**src/rtl/binary16_div_arbiter_if.sv**
```systemverilog
// Request/response and divider-side signal bundle for binary16_div_arbiter.
// slave = arbiter view, master = requesters plus divider view.
interface binary16_div_arbiter_if #(
  parameter int unsigned NUM_REQ = 4
);
  logic [NUM_REQ-1:0]       req_valid;
  logic [NUM_REQ-1:0][15:0] req_a;
  logic [NUM_REQ-1:0][15:0] req_b;
  logic [NUM_REQ-1:0]       req_ready;
  logic [NUM_REQ-1:0]       resp_valid;
  logic [15:0]              resp_result;
  logic [15:0]              div_a;
  logic [15:0]              div_b;
  logic                     div_valid_in;
  logic [15:0]              div_result;
  logic                     div_valid_out;
  logic                     busy;

  modport slave (
    input  req_valid, req_a, req_b, div_result, div_valid_out,
    output req_ready, resp_valid, resp_result, div_a, div_b, div_valid_in, busy
  );

  modport master (
    output req_valid, req_a, req_b, div_result, div_valid_out,
    input  req_ready, resp_valid, resp_result, div_a, div_b, div_valid_in, busy
  );
endinterface

```
**src/rtl/binary16_div_arbiter.sv**
```systemverilog
// Round-robin sharing of one in-order pipelined binary16 divider among NUM_REQ requesters.
// Optional perf counters are enabled with the macro BINARY16_DIV_ARB_PERF_EN.
module binary16_div_arbiter #(
  parameter int unsigned NUM_REQ     = 4,
  parameter int unsigned DIV_LATENCY = 25,
  parameter int unsigned TAG_DEPTH   = 32
) (
  input  logic                  clk_in,
  input  logic                  rst,
  binary16_div_arbiter_if.slave bus
`ifdef BINARY16_DIV_ARB_PERF_EN
  ,
  output logic [31:0]           perf_issued,
  output logic [31:0]           perf_stall
`endif
);

  localparam int unsigned IDX_W = (NUM_REQ > 1) ? $clog2(NUM_REQ) : 1;
  localparam int unsigned ADR_W = $clog2(TAG_DEPTH);
  localparam int unsigned PTR_W = ADR_W + 1;

  logic [IDX_W-1:0]   rr_q, rr_d;
  logic [PTR_W-1:0]   wr_ptr_q, wr_ptr_d;
  logic [PTR_W-1:0]   rd_ptr_q, rd_ptr_d;
  logic [IDX_W-1:0]   tag_mem_q [TAG_DEPTH];
  logic               iss_valid_q, iss_valid_d;
  logic [15:0]        iss_a_q, iss_a_d;
  logic [15:0]        iss_b_q, iss_b_d;
  logic [NUM_REQ-1:0] resp_valid_q, resp_valid_d;
  logic [15:0]        resp_result_q, resp_result_d;
  logic               err_q, err_d;

  logic               empty_c;
  logic               full_c;
  logic               pop_c;
  logic               allow_c;
  logic               gnt_found_c;
  logic [IDX_W-1:0]   gnt_idx_c;
  logic [IDX_W-1:0]   cand_c;
  logic               xfer_c;
  logic [NUM_REQ-1:0] ready_c;
  logic [IDX_W-1:0]   head_c;

  // Tag FIFO status: extra pointer MSB distinguishes full from empty.
  always_comb begin
    empty_c = (wr_ptr_q == rd_ptr_q);
    full_c  = (wr_ptr_q[PTR_W-1] != rd_ptr_q[PTR_W-1]) &&
              (wr_ptr_q[ADR_W-1:0] == rd_ptr_q[ADR_W-1:0]);
    pop_c   = bus.div_valid_out && !empty_c;
    head_c  = tag_mem_q[rd_ptr_q[ADR_W-1:0]];
    // A pop in the same cycle frees a slot, so a full FIFO can still accept.
    allow_c = !full_c || pop_c;
  end

  // Round-robin search starting at rr_q.
  always_comb begin
    gnt_found_c = 1'b0;
    gnt_idx_c   = '0;
    cand_c      = '0;
    for (int unsigned k = 0; k < NUM_REQ; k++) begin
      cand_c = IDX_W'((32'(rr_q) + k) % NUM_REQ);
      if (!gnt_found_c && bus.req_valid[cand_c]) begin
        gnt_found_c = 1'b1;
        gnt_idx_c   = cand_c;
      end
    end
    xfer_c  = gnt_found_c && allow_c;
    ready_c = '0;
    if (xfer_c) begin
      ready_c[gnt_idx_c] = 1'b1;
    end
  end

  // Next-state for pointer, issue register, FIFO pointers and response register.
  always_comb begin
    rr_d          = rr_q;
    wr_ptr_d      = wr_ptr_q;
    rd_ptr_d      = rd_ptr_q;
    iss_valid_d   = xfer_c;
    iss_a_d       = iss_a_q;
    iss_b_d       = iss_b_q;
    resp_valid_d  = '0;
    resp_result_d = resp_result_q;
    err_d         = err_q || (bus.div_valid_out && empty_c);
    if (xfer_c) begin
      rr_d     = (gnt_idx_c == IDX_W'(NUM_REQ - 1)) ? '0 : gnt_idx_c + IDX_W'(1);
      iss_a_d  = bus.req_a[gnt_idx_c];
      iss_b_d  = bus.req_b[gnt_idx_c];
      wr_ptr_d = wr_ptr_q + PTR_W'(1);
    end
    if (pop_c) begin
      resp_valid_d[head_c] = 1'b1;
      resp_result_d        = bus.div_result;
      rd_ptr_d             = rd_ptr_q + PTR_W'(1);
    end
  end

  always_ff @(posedge clk_in or posedge rst) begin
    if (rst) begin
      rr_q          <= '0;
      wr_ptr_q      <= '0;
      rd_ptr_q      <= '0;
      iss_valid_q   <= 1'b0;
      iss_a_q       <= '0;
      iss_b_q       <= '0;
      resp_valid_q  <= '0;
      resp_result_q <= '0;
      err_q         <= 1'b0;
    end else begin
      rr_q          <= rr_d;
      wr_ptr_q      <= wr_ptr_d;
      rd_ptr_q      <= rd_ptr_d;
      iss_valid_q   <= iss_valid_d;
      iss_a_q       <= iss_a_d;
      iss_b_q       <= iss_b_d;
      resp_valid_q  <= resp_valid_d;
      resp_result_q <= resp_result_d;
      err_q         <= err_d;
    end
  end

  // Tag storage needs no reset; validity is tracked by the pointers.
  always_ff @(posedge clk_in) begin
    if (xfer_c) begin
      tag_mem_q[wr_ptr_q[ADR_W-1:0]] <= gnt_idx_c;
    end
  end

  assign bus.req_ready    = rst ? '0 : ready_c;
  assign bus.div_valid_in = iss_valid_q;
  assign bus.div_a        = iss_a_q;
  assign bus.div_b        = iss_b_q;
  assign bus.resp_valid   = resp_valid_q;
  assign bus.resp_result  = resp_result_q;
  assign bus.busy         = iss_valid_q || !empty_c;

`ifdef BINARY16_DIV_ARB_PERF_EN
  logic [31:0] perf_issued_q, perf_issued_d;
  logic [31:0] perf_stall_q, perf_stall_d;

  always_comb begin
    perf_issued_d = perf_issued_q;
    perf_stall_d  = perf_stall_q;
    if (xfer_c) begin
      perf_issued_d = perf_issued_q + 32'd1;
    end
    if ((|bus.req_valid) && !xfer_c) begin
      perf_stall_d = perf_stall_q + 32'd1;
    end
  end

  always_ff @(posedge clk_in or posedge rst) begin
    if (rst) begin
      perf_issued_q <= '0;
      perf_stall_q  <= '0;
    end else begin
      perf_issued_q <= perf_issued_d;
      perf_stall_q  <= perf_stall_d;
    end
  end

  assign perf_issued = perf_issued_q;
  assign perf_stall  = perf_stall_q;
`endif

  // Sizing sanity and the sticky orphan-result condition.
  a_cfg_ok: assert property (@(posedge clk_in)
    (NUM_REQ >= 2) && (NUM_REQ <= 8) && (TAG_DEPTH >= DIV_LATENCY + 1));
  a_no_orphan: assert property (@(posedge clk_in) disable iff (rst) !err_d);

endmodule

```
**src/flat_wrapper.sv**
```systemverilog
// flat-port wrapper written by rule: the top's interface ports become plain ports
module binary16_div_arbiter_flat 
#(
  parameter int unsigned NUM_REQ     = 4,
  parameter int unsigned DIV_LATENCY = 25,
  parameter int unsigned TAG_DEPTH   = 32
)
  (clk_in, rst, bus_req_valid, bus_req_a, bus_req_b, bus_div_result, bus_div_valid_out, bus_req_ready, bus_resp_valid, bus_resp_result, bus_div_a, bus_div_b, bus_div_valid_in, bus_busy);
  binary16_div_arbiter_if #(.NUM_REQ(NUM_REQ)) bus_i ();
  input  logic clk_in;
  input  logic rst;
  input wire logic [$bits(bus_i.req_valid)-1:0] bus_req_valid;
  input wire logic [$bits(bus_i.req_a)-1:0] bus_req_a;
  input wire logic [$bits(bus_i.req_b)-1:0] bus_req_b;
  input wire logic [$bits(bus_i.div_result)-1:0] bus_div_result;
  input wire logic [$bits(bus_i.div_valid_out)-1:0] bus_div_valid_out;
  output wire logic [$bits(bus_i.req_ready)-1:0] bus_req_ready;
  output wire logic [$bits(bus_i.resp_valid)-1:0] bus_resp_valid;
  output wire logic [$bits(bus_i.resp_result)-1:0] bus_resp_result;
  output wire logic [$bits(bus_i.div_a)-1:0] bus_div_a;
  output wire logic [$bits(bus_i.div_b)-1:0] bus_div_b;
  output wire logic [$bits(bus_i.div_valid_in)-1:0] bus_div_valid_in;
  output wire logic [$bits(bus_i.busy)-1:0] bus_busy;
  assign bus_i.req_valid = bus_req_valid;
  assign bus_i.req_a = bus_req_a;
  assign bus_i.req_b = bus_req_b;
  assign bus_i.div_result = bus_div_result;
  assign bus_i.div_valid_out = bus_div_valid_out;
  assign bus_req_ready = bus_i.req_ready;
  assign bus_resp_valid = bus_i.resp_valid;
  assign bus_resp_result = bus_i.resp_result;
  assign bus_div_a = bus_i.div_a;
  assign bus_div_b = bus_i.div_b;
  assign bus_div_valid_in = bus_i.div_valid_in;
  assign bus_busy = bus_i.busy;
  binary16_div_arbiter #(.NUM_REQ(NUM_REQ), .DIV_LATENCY(DIV_LATENCY), .TAG_DEPTH(TAG_DEPTH)) u_core (.clk_in(clk_in), .rst(rst), .bus(bus_i));
endmodule
```
**config.mk**
```make
export PLATFORM = ihp-sg13g2
export DESIGN_NAME = binary16_div_arbiter_flat
export DESIGN_NICKNAME = d
export VERILOG_FILES = /design/src/rtl/binary16_div_arbiter_if.sv /design/src/rtl/binary16_div_arbiter.sv /design/src/flat_wrapper.sv
export SDC_FILE = /design/constraint.sdc
export NUM_CORES = 1
export LEC_CHECK = 0
export BUFFER_PORTS_ARGS = -buffer_cell sg13g2_buf_1
export CELL_PAD_IN_SITES_DETAIL_PLACEMENT = 1
export CELL_PAD_IN_SITES_GLOBAL_PLACEMENT = 1
export CORE_MARGIN = 17
export CORE_UTILIZATION = 30
export CTS_CLUSTER_SIZE = 8
export DETAILED_ROUTE_END_ITERATION = 10
export PLACE_DENSITY = 0.65
export SLEW_MARGIN = 20
export SYNTH_ARGS = -nofsm -noshare
export SYNTH_HDL_FRONTEND = slang
export SYNTH_SLANG_ARGS = --single-unit
```
**constraint.sdc**
```tcl
create_clock -name clk_in -period 2.9 [get_ports clk_in]
set_input_delay 0.435 -clock clk_in [delete_from_list [all_inputs] [get_ports clk_in]]
set_output_delay 0.435 -clock clk_in [all_outputs]
set_load 0.02 [all_outputs]
```
==> results of run 1 <==
registers in the layout, summed over array words and instances (netlist names):
name                     flops
u_core.rr_q                  2
u_core.bus.div_a            16
u_core.bus.resp_result      16
u_core.bus.resp_valid        4
u_core.bus.div_b            16
u_core.tag_mem_q            64
u_core.wr_ptr_q              6
u_core.bus.div_valid_in      1
u_core.rd_ptr_q              6
synthesized netlist by cell type:
library cell  count
nor4_1            7
nand2_2           2
nand3_1          31
nand2b_1          7
o21ai_1           5
nor2b_1          11
nor3_2            1
xnor2_1          13
and3_1            2
buf_1             8
nand3b_1          2
buf_8            20
and4_1            1
inv_1             9
or4_1             1
or3_1             1
buf_2            15
a22oi_1           4
a221oi_1          1
nand2_1          10
or2_1             2
tiehi             1
buf_4             6
xor2_1            6
mux2_1          114
and2_1            4
nand4_1          19
a21oi_2           1
dfrbpq_1        131
nor2_1           27
mux4_1           49
worst max-delay path by stage:
stage	start	end	slack, ns	cells after the start
floorplan	rst	u_core.bus.div_a[0]	1.09	1
CTS	u_core.rd_ptr_q[3]	bus_req_ready[1]	0.60	7
detailed placement	bus_req_valid[2]	u_core.bus.div_b[5]	0.76	8
finish	u_core.rd_ptr_q[3]	bus_req_ready[0]	0.67	7
global route	u_core.rd_ptr_q[3]	bus_req_ready[1]	0.42	7
global placement	bus_req_valid[2]	u_core.bus.div_b[5]	0.90	8
routing by layer:
metal	part of all wire, %	GRT usage [%]	vias up	wire length, um
Metal5	0	0	-	0
Metal1	-	-	2651	-
Metal2	50	15.44	2395	14310
Metal3	49	11.21	31	13800
Metal4	0.83	0	0	236
cell families after synthesis:
family | after synthesis
mux | 163
flops | 131
simple gates | 128
buf+inv | 58
xor+xnor | 19
compound gates | 11
other cells | 1
layout by cell type, fill, tap and decap left out:
master	count
nor4_1	7
a221oi_1	1
nand3b_1	2
or3_1	1
nand2b_1	7
buf_16	16
and3_1	2
a22oi_1	4
nand2_2	2
buf_1	268
mux4_1	49
inv_1	12
or4_1	1
nand4_1	19
xor2_1	6
tiehi	64
nor3_2	1
or2_1	2
dfrbpq_1	131
buf_8	33
nor2_1	27
nand2_1	10
mux2_1	114
o21ai_1	5
nand3_1	31
a21oi_2	1
nor2b_1	11
and2_1	4
and4_1	1
xnor2_1	13
stage by stage:
stage	util [%]	instances	area, um^2	hold WS (ns)	setup slack [ns]
floorplan	-	574	13190	0.2681	1.086
global placement	34.31	793	14390	0.2800	0.8971
detailed placement	34.31	793	14390	0.2860	0.7644
CTS	37.93	845	15910	0.2166	0.5956
global route	37.93	845	15910	0.2203	0.4210
finish	37.93	845	15910	0.2506	0.6678
final cells by class:
| cell class | count | area, um^2 |
|---|---|---|
| Clock buffer | 49 | 1504 |
| Clock inverter | 3 | 16.33 |
| Fill cell | 2800 | 26030 |
| Inverter | 9 | 48.99 |
| Multi-Input combinational cell | 321 | 5510 |
| Sequential cell | 131 | 6418 |
| Tie cell | 64 | 464.5 |
| Timing Repair Buffer | 268 | 1945 |
report_power, final:
group / switching (W) / internal, W / total, W
Sequential: 0.000311 / 0.00350 / 0.00381
Combinational: 0.00116 / 0.00141 / 0.00257
Clock: 0.000669 / 0.00164 / 0.00231
Total: 0.00214 / 0.00655 / 0.00869
==> metrics.txt, run 1 <==
status complete, but fails checks; failing checks max-fanout violations; height of the die between 200 and 250 um; cts repair resizes 0; mux share of post-synthesis cell area 30.90%; Initial Util between 30% and 40%; CP cell instances xor2_1 -> nor3_2 -> nand3_1 -> nand2_2 -> buf_1 -> nor4_1 -> buf_1; drt wl/cell between 30 and 40 um; RSZ-0062 raised after global routing no; biggest area consumer among synthesized cells dfrbpq_1; Initial DRC Count around 200; pwr/cell area 546.5 nW/um^2; total track usage between 6 and 7%; Worst Hold Path EP u_core.bus.resp_result[9]; main combinational cell family by area after synthesis multiplexers; Worst path slowest cell dfrbpq_1; Final Setup Violations 0; Worst EP arrival between 1.5 and 2 ns; core region area between 40000 and 50000 um^2; hold crit path type input port to register; # clock sinks approximately 130; Hold Fails Final Rpt 0; register area share after synthesis between 50 and 60%; Via-to-Cell Ratio 6.008; most frequent cell on the critical path buf_1; Max Slew Vio Count 0; Die Area 57620 um^2; Yosys top cell area share around half; Max rail drop VDD around 4500 uV; Tapcells 0; CTS root buf buf_8; Synth area leaders dfrbpq_1, mux2_1, mux4_1, buf_8, nand3_1; pin count of the biggest net entering global routing 17; crit-path max FO 8; hold_buf cts 0; initial antenna violation count 0; pin slew with the least headroom to its limit just over 0.4 ns; compound-cell area share of the yosys netlist less than 1%; row count 54; Setup CP Type register to output pin; area delta synth->final 24.89%; die width roughly 240 um; share of post-route cells with drive strength above 1 between 6 and 7%; Mapped Area ~13000 um^2; delay-heaviest family, CP simple AND/OR/NAND/NOR gates; clock buffer depth 3; Final Skew between 0.005 and 0.006 ns; Pwr Total slightly below 0.009 W; Post-DP HPWL between 20000 and 25000 um; Synth Warn # 1; Avg Cell Area, Syn 24.93 um^2; Tcrit/Tclk final about three quarters; Clk pin slew, worst setup/hold paths around 0.020 ns; slowest stage delay, CP 0.30 ns; via count roughly 5100; IO Port Bufs between 200 and 250; vias in the first global route ~5700; I/O pins roughly 210; worst hold stages 2; Worst R2R Path Depth 7; Critical R2R Capture u_core.bus.div_b[10]; Gate Count Post-Synth 511; CP required between 2 and 2.5 ns; CTS buffer count 49; drt drc 0; Congestion Overflow GR 0; Leakage around 1700 nW; xor-xnor portion of the synthesized cell area under 10%; fin nets 995; post-synth cell types 31; CTS tree built; Final TNS setup 0 ns; max frequency between 0.4 and 0.5 GHz; Buf+Inv Stages, Crit Path 2; max-cap viol count 0; H-tree Lvls 5; diodes inserted 0; Total Routed Length around 28000 um; Detail Route Antenna Nets 0; minimum clock period between 2 and 2.5 ns; Skew-Pair Late Insertion Delay roughly 0.37 ns; first-pass GRT wire length 42670 um; Simple-Gate Fraction of Synth Area under 10%; relative slew slack between 80 and 90%; Synth Register Bits between 100 and 150; critical path capture point type output pin; CP Launch Type register; Hold Startpoint bus_div_result[9]; Post-CTS Setup Bufs 0; router iterations before antenna repair 4; FF-to-FF Start u_core.rd_ptr_q[3]; max-fanout violation count 1; worst reg2reg setup slack 1.06 ns; GP Congestion 0.5011
Power figures use the tool's default switching activity.
==> run 2: changes to the inputs <==
--- a/config.mk
+++ b/config.mk
@@ -5,6 +5,7 @@
 export SDC_FILE = /design/constraint.sdc
 export NUM_CORES = 1
 export LEC_CHECK = 0
+export ABC_AREA = 1
 export BUFFER_PORTS_ARGS = -buffer_cell sg13g2_buf_1
 export CELL_PAD_IN_SITES_DETAIL_PLACEMENT = 1
 export CELL_PAD_IN_SITES_GLOBAL_PLACEMENT = 1
@@ -12,7 +13,7 @@
 export CORE_UTILIZATION = 30
 export CTS_CLUSTER_SIZE = 8
 export DETAILED_ROUTE_END_ITERATION = 10
-export PLACE_DENSITY = 0.65
+export PLACE_DENSITY = 0.7
 export SLEW_MARGIN = 20
 export SYNTH_ARGS = -nofsm -noshare
 export SYNTH_HDL_FRONTEND = slang
==> constraint.sdc (replaced) <==
create_clock -name clk_in -period 1.85 [get_ports clk_in]
set_input_delay 0.2775 -clock clk_in [delete_from_list [all_inputs] [get_ports clk_in]]
set_output_delay 0.2775 -clock clk_in [all_outputs]
set_load 0.02 [all_outputs]
==> run 2 against run 1 <==
  * The run ends with max-fanout violations, negative setup slack unresolved
  * Critical path depth is 4 higher
  * Synthesized cell count is 91% higher
  * Die area is 8.1% higher
  * Highest routed layer unchanged
==> metrics.txt, run 2 <==
Synth Warn # 1; H-tree Lvls 5; share of post-route cells with drive strength above 1 around 9.8%; most frequent cells in the layout buf_1, nand3_1, nand2_1; Min Hold Slack approximately 0.096 ns; final worst slack -0.006698 ns; Congestion Overflow GR 0; RSZ-0062 raised after global routing yes; Via-to-Cell Ratio 5.428; Initial Util about 31%; Die Area between 60000 and 70000 um^2; register area share after synthesis between 40 and 50%; max reg flops 64; synth cell count leaders nand2_1, nand3_1, dfrbpq_1; worst reg2reg setup slack ~0.11 ns; GP Congestion around 0.64; Worst Hold Path EP u_core.bus.resp_result[12]; commonest non-fill, non-tap cell in the layout buf_1; Top FF cell, synth dfrbpq_1; CTS buffer count 49; status complete, but fails checks; clock buffer depth 3; I/O pins ~210; Worst R2R Path Depth 14; Hold Fails Final Rpt 0; Clk pin slew, worst setup/hold paths approximately 0.030 ns; Setup CP Type register to output pin; pin slew with the least headroom to its limit around 0.54 ns; drt drc 0; die width around 250 um; Final Skew between 0.015 and 0.02 ns; Critical R2R Capture u_core.bus.div_b[15]; relative slew slack 78.60%; Tapcells 0; hold_buf cts 0; vias in the first global route between 8000 and 9000; critical path capture point type output pin; CTS root buf buf_8; Final Util just under 40%; CP Launch Type register; # clock sinks approximately 130; Initial DRC Count ~320; failing checks max-fanout violations, negative setup slack; total track usage under 10%; first-pass GRT wire length 57720 um; drt wl/cell 27.83 um; diodes inserted 0; Total Routed Length around 38000 um; Synth area leaders dfrbpq_1, nand3_1, nand2_1, nor2b_1, nand2b_1; crit-path max FO 8; Skew-Pair Late Insertion Delay approximately 0.38 ns; max frequency 0.5386 GHz; Tcrit/Tclk final 100.4%; CP required around 1.6 ns; Post-DP HPWL 31170 um; core region area approximately 46000 um^2; area delta synth->final 29.94%; initial antenna violation count 0; minimum clock period roughly 1.9 ns; max-cap viol count 0; dpl cells 1315; most frequent cell after synthesis nand2_1; row count 56; non-filler cells, final between 1000 and 1500; Detail Route Antenna Nets 0; dpl ws between 0.04 and 0.05 ns; Final Setup Violations 1; height of the die 249.6 um; max-fanout violation count 1; IO Port Bufs between 200 and 250; via count 7501; post-synth cell types 30; FF-to-FF Start u_core.rr_q[0]; fin nets about 1500; CTS tree built; hold crit path type input port to register; Hold Startpoint bus_div_result[12]; Worst EP arrival roughly 1.6 ns; worst hold stages 2; Yosys top cell area share 46.04%; Gate Count Post-Synth 977; pin count of the biggest net entering global routing 17; Max Slew Vio Count 0; biggest area consumer among synthesized cells dfrbpq_1; Avg Cell Area, Syn about 14 um^2; Mapped Area around 14000 um^2; FILL cells about 3400; Synth Register Bits 131; router iterations before antenna repair 4
## run 2: metrics by stage
step / cell area (um^2) / TNS, ns
global route: 18110 / -0.4150
global placement: 16310 / 0
floorplan: 14400 / 0
finish: 18110 / -0.006698
CTS: 17950 / -0.03099
detailed placement: 16330 / 0
## run 2: routing by layer
| metal | GRT usage, % | wire length, um |
|---|---|---|
| Metal4 | 0 | 444 |
| Metal3 | 13.79 | 17650 |
| Metal5 | 0 | 0 |
| Metal2 | 19.31 | 20360 |
## run 2: worst max-delay path by stage
stage / slack, ns / from / to
2_1_floorplan: 0.31 / rst / bus_req_ready[2]
3_3_place_gp: 0.13 / u_core.rr_q[0] / u_core.bus.div_b[14]
3_5_place_dp: 0.04 / u_core.rr_q[0] / u_core.bus.div_b[6]
4_1_cts: -0.02 / u_core.rr_q[0] / bus_req_ready[3]
5_1_grt: -0.13 / u_core.rr_q[0] / bus_req_ready[1]
6_report: -0.007 / u_core.rr_q[0] / bus_req_ready[1]
## run 2: critical path, cell delays in order (launching register included)
cell	delay, ns
dfrbpq_2	0.21
buf_8	0.09
nand2_1	0.05
nand2_2	0.07
nor2_2	0.09
inv_1	0.04
o21ai_1	0.07
nand3_1	0.16
buf_8	0.12
nor2_2	0.06
nor2b_1	0.11
buf_2	0.13
## run 2: cell type report
cell class / instances / area [um^2] / area share, %
Inverter: 26 / 147.0 / 0.8114
Tie cell: 64 / 464.5 / 2.564
Timing Repair Buffer: 361 / 2878 / 15.89
Clock buffer: 49 / 1504 / 8.304
Clock inverter: 3 / 16.33 / 0.09015
Multi-Input combinational cell: 748 / 6679 / 36.87
Sequential cell: 131 / 6425 / 35.47
## run 2: cell families after synthesis
group / count (synthesis) / synth area share [%]
other: 1 / 0.05206
buffers and inverters: 97 / 6.599
AND/OR/NAND/NOR: 672 / 40.67
flip-flops: 131 / 46.04
XOR/XNOR: 13 / 1.354
AO/OA/AOI/OAI: 47 / 3.200
multiplexers: 16 / 2.083
## run 2: timing repair
item	in CTS	in global routing
resized for setup	13	27
setup buffers	8	7
setup endpoints to repair	4	17
pin swaps	3	11
Power of run 2 is left out: the tool's default activity adds up to more than one toggle a clock period on the data nets, which glitch-free logic cannot reach.
==> run 3: changes to the inputs <==
--- a/config.mk
+++ b/config.mk
@@ -6,7 +6,7 @@
 export NUM_CORES = 1
 export LEC_CHECK = 0
 export ABC_AREA = 1
-export BUFFER_PORTS_ARGS = -buffer_cell sg13g2_buf_1
+export BUFFER_PORTS_ARGS = -buffer_cell sg13g2_buf_4
 export CELL_PAD_IN_SITES_DETAIL_PLACEMENT = 1
 export CELL_PAD_IN_SITES_GLOBAL_PLACEMENT = 1
 export CORE_MARGIN = 17
@@ -14,6 +14,7 @@
 export CTS_CLUSTER_SIZE = 8
 export DETAILED_ROUTE_END_ITERATION = 10
 export PLACE_DENSITY = 0.7
+export SETUP_SLACK_MARGIN = 0.15
 export SLEW_MARGIN = 20
 export SYNTH_ARGS = -nofsm -noshare
 export SYNTH_HDL_FRONTEND = slang
==> run 3 against run 2 <==
  * The flow still finishes with violations (max-fanout violations, negative setup slack)
  * Critical path type unchanged
  * Clock-buffer cell count is the same
  * Register-to-register slack worse by 0.07 ns
  * Final cell count increased by 0.80%
  * Utilization rose by 4.6 points
  * Global-route usage up 0.44 points
  * Clock skew is 0.0099 ns lower
  * Worst hold slack improved by 0.0089 ns
  * Sequential share of layout area is 3.7 points lower
  * Largest cell class unchanged
  * Highest routed layer is now Metal5
==> metrics.txt, run 3 (same netlist as run 2, synthesis figures left out) <==
critical path capture point type output pin; pin count of the biggest net entering global routing 17; Setup CP Type register to output pin; Clk pin slew, worst setup/hold paths roughly 0.020 ns; Worst R2R Path Depth 18; Max Slew Vio Count 0; worst reg2reg setup slack 0.04 ns; Hold Startpoint bus_div_result[1]; most frequent cells in the layout nand3_1, buf_4, nand2_1; dpl ws -0.2057 ns; Final Skew roughly 0.0055 ns; Final TNS setup -0.01279 ns; H-tree Lvls 5; CP Launch Type register; Die Area 62280 um^2; commonest non-fill, non-tap cell in the layout nand3_1; router iterations before antenna repair 4; initial antenna violation count 0; max-fanout violation count 1; fin nets roughly 1500; drt drc 0; Worst EP arrival 1.58 ns; final worst slack -0.007279 ns; die width around 250 um; diodes inserted 0; worst hold stages 2; minimum clock period 1.857 ns; CTS root buf buf_8; failing checks max-fanout violations, negative setup slack; status complete, but fails checks; drt wl/cell about 30 um; vias in the first global route 8503; worst setup path startpoint u_core.rr_q[0]; Hold Fails Final Rpt 0; Detail Route Antenna Nets 0; Via-to-Cell Ratio 5.493; Worst path slowest cell dfrbpq_2; share of post-route cells with drive strength above 1 approximately 29%; Post-DP HPWL ~33000 um; Critical R2R Capture u_core.bus.div_a[7]; Tcrit/Tclk final 100.4%; I/O pins around 210; Congestion Overflow GR 0; CP cell instances buf_8 -> xor2_1 -> nor2_2 -> nor2_2 -> nand3_1 -> nand3_1 -> buf_1 -> nand2_2 -> nor2_2 -> buf_8; Worst Hold Path EP u_core.bus.resp_result[1]; # clock sinks ~130; max frequency between 0.5 and 0.6 GHz; via count roughly 7700; area delta synth->final 44.98%; most frequent cell on the critical path nor2_2; core region area roughly 46000 um^2; Total Routed Length 40790 um; Final Setup Violations 2; slowest stage delay, CP 0.25 ns; max reg flops 64; GP Congestion roughly 0.65; Initial Util between 30 and 40%; row count 56; IO Port Bufs about 210; crit-path max FO 7; first-pass GRT wire length 60490 um; relative slew slack about 80%; max-cap viol count 0; clock buffer depth 3; CP required around 1.6 ns; total track usage 8.589%; Tapcells 0; RSZ-0062 raised after global routing yes; FF-to-FF Start u_core.rr_q[0]; Final Util between 40% and 50%; Skew-Pair Late Insertion Delay 0.37 ns; height of the die around 250 um; pin slew with the least headroom to its limit 0.5361 ns; CTS buffer count between 40 and 50; Initial DRC Count approximately 330; CTS tree built; hold crit path type input port to register
==> run 3: changes by cell type in the layout (fill, tap and decap cells not counted), moves of 8 or more <==
cell / delta
buf_1: -232
buf_4: +217
buf_2: +12
buf_8: +11
nand2_1: -11
nand2_2: +11
nor2b_1: -9
nor2b_2: +9
a21oi_1: -8
a21oi_2: +8
==> run 3: critical path: cells and delay by family (launching register included) <==
family        cells  cell delay, ns
buf+inv           3            0.29
flops             1            0.25
simple gates      6            0.52
xor+xnor          1            0.15
==> run 3: worst max path at each step <==
stage / to / depth (start not counted)
after CTS: bus_req_ready[1] / 12
after global placement: u_core.bus.div_a[6] / 14
after floorplan: bus_req_ready[2] / 3
final: bus_req_ready[3] / 10
after global routing: bus_req_ready[2] / 10
after detailed placement: u_core.bus.div_b[1] / 17
==> run 3: repair_timing <==
action / 4_1_cts / 5_1_grt
setup buffers: 16 / 7
setup endpoints to repair: 62 / 98
hold buffers: 0 / 0
pin swaps: 10 / 24
resized for setup: 33 / 100
==> run 3: per-stage QoR <==
stage / area (um^2) / hold WS [ns] / std cells
2_1_floorplan: 14400 / 0.2636 / 1040
3_3_place_gp: 17860 / 0.2751 / 1317
3_5_place_dp: 17880 / 0.2798 / 1319
4_1_cts: 19630 / 0.06923 / 1386
5_1_grt: 20210 / 0.06582 / 1393
6_report: 20210 / 0.1048 / 1393
==> run 3: final cells by class <==
class / instances / area, um^2
Tie cell: 64 / 464.5
Clock buffer: 49 / 1504
Timing Repair Buffer: 372 / 4848
Fill cell: 3238 / 25310
Multi-Input combinational cell: 748 / 6809
Sequential cell: 131 / 6421
Clock inverter: 3 / 16.33
Inverter: 26 / 147.0
==> run 3: routing by layer <==
layer	vias to the layer above	track usage (%)	wire length, um
Metal5	-	0	18
Metal4	2	0.03486	530
Metal3	83	14.81	19040
Metal2	3493	19.99	21200
Metal1	4074	-	-
Power of run 3 is left out for the same reason.
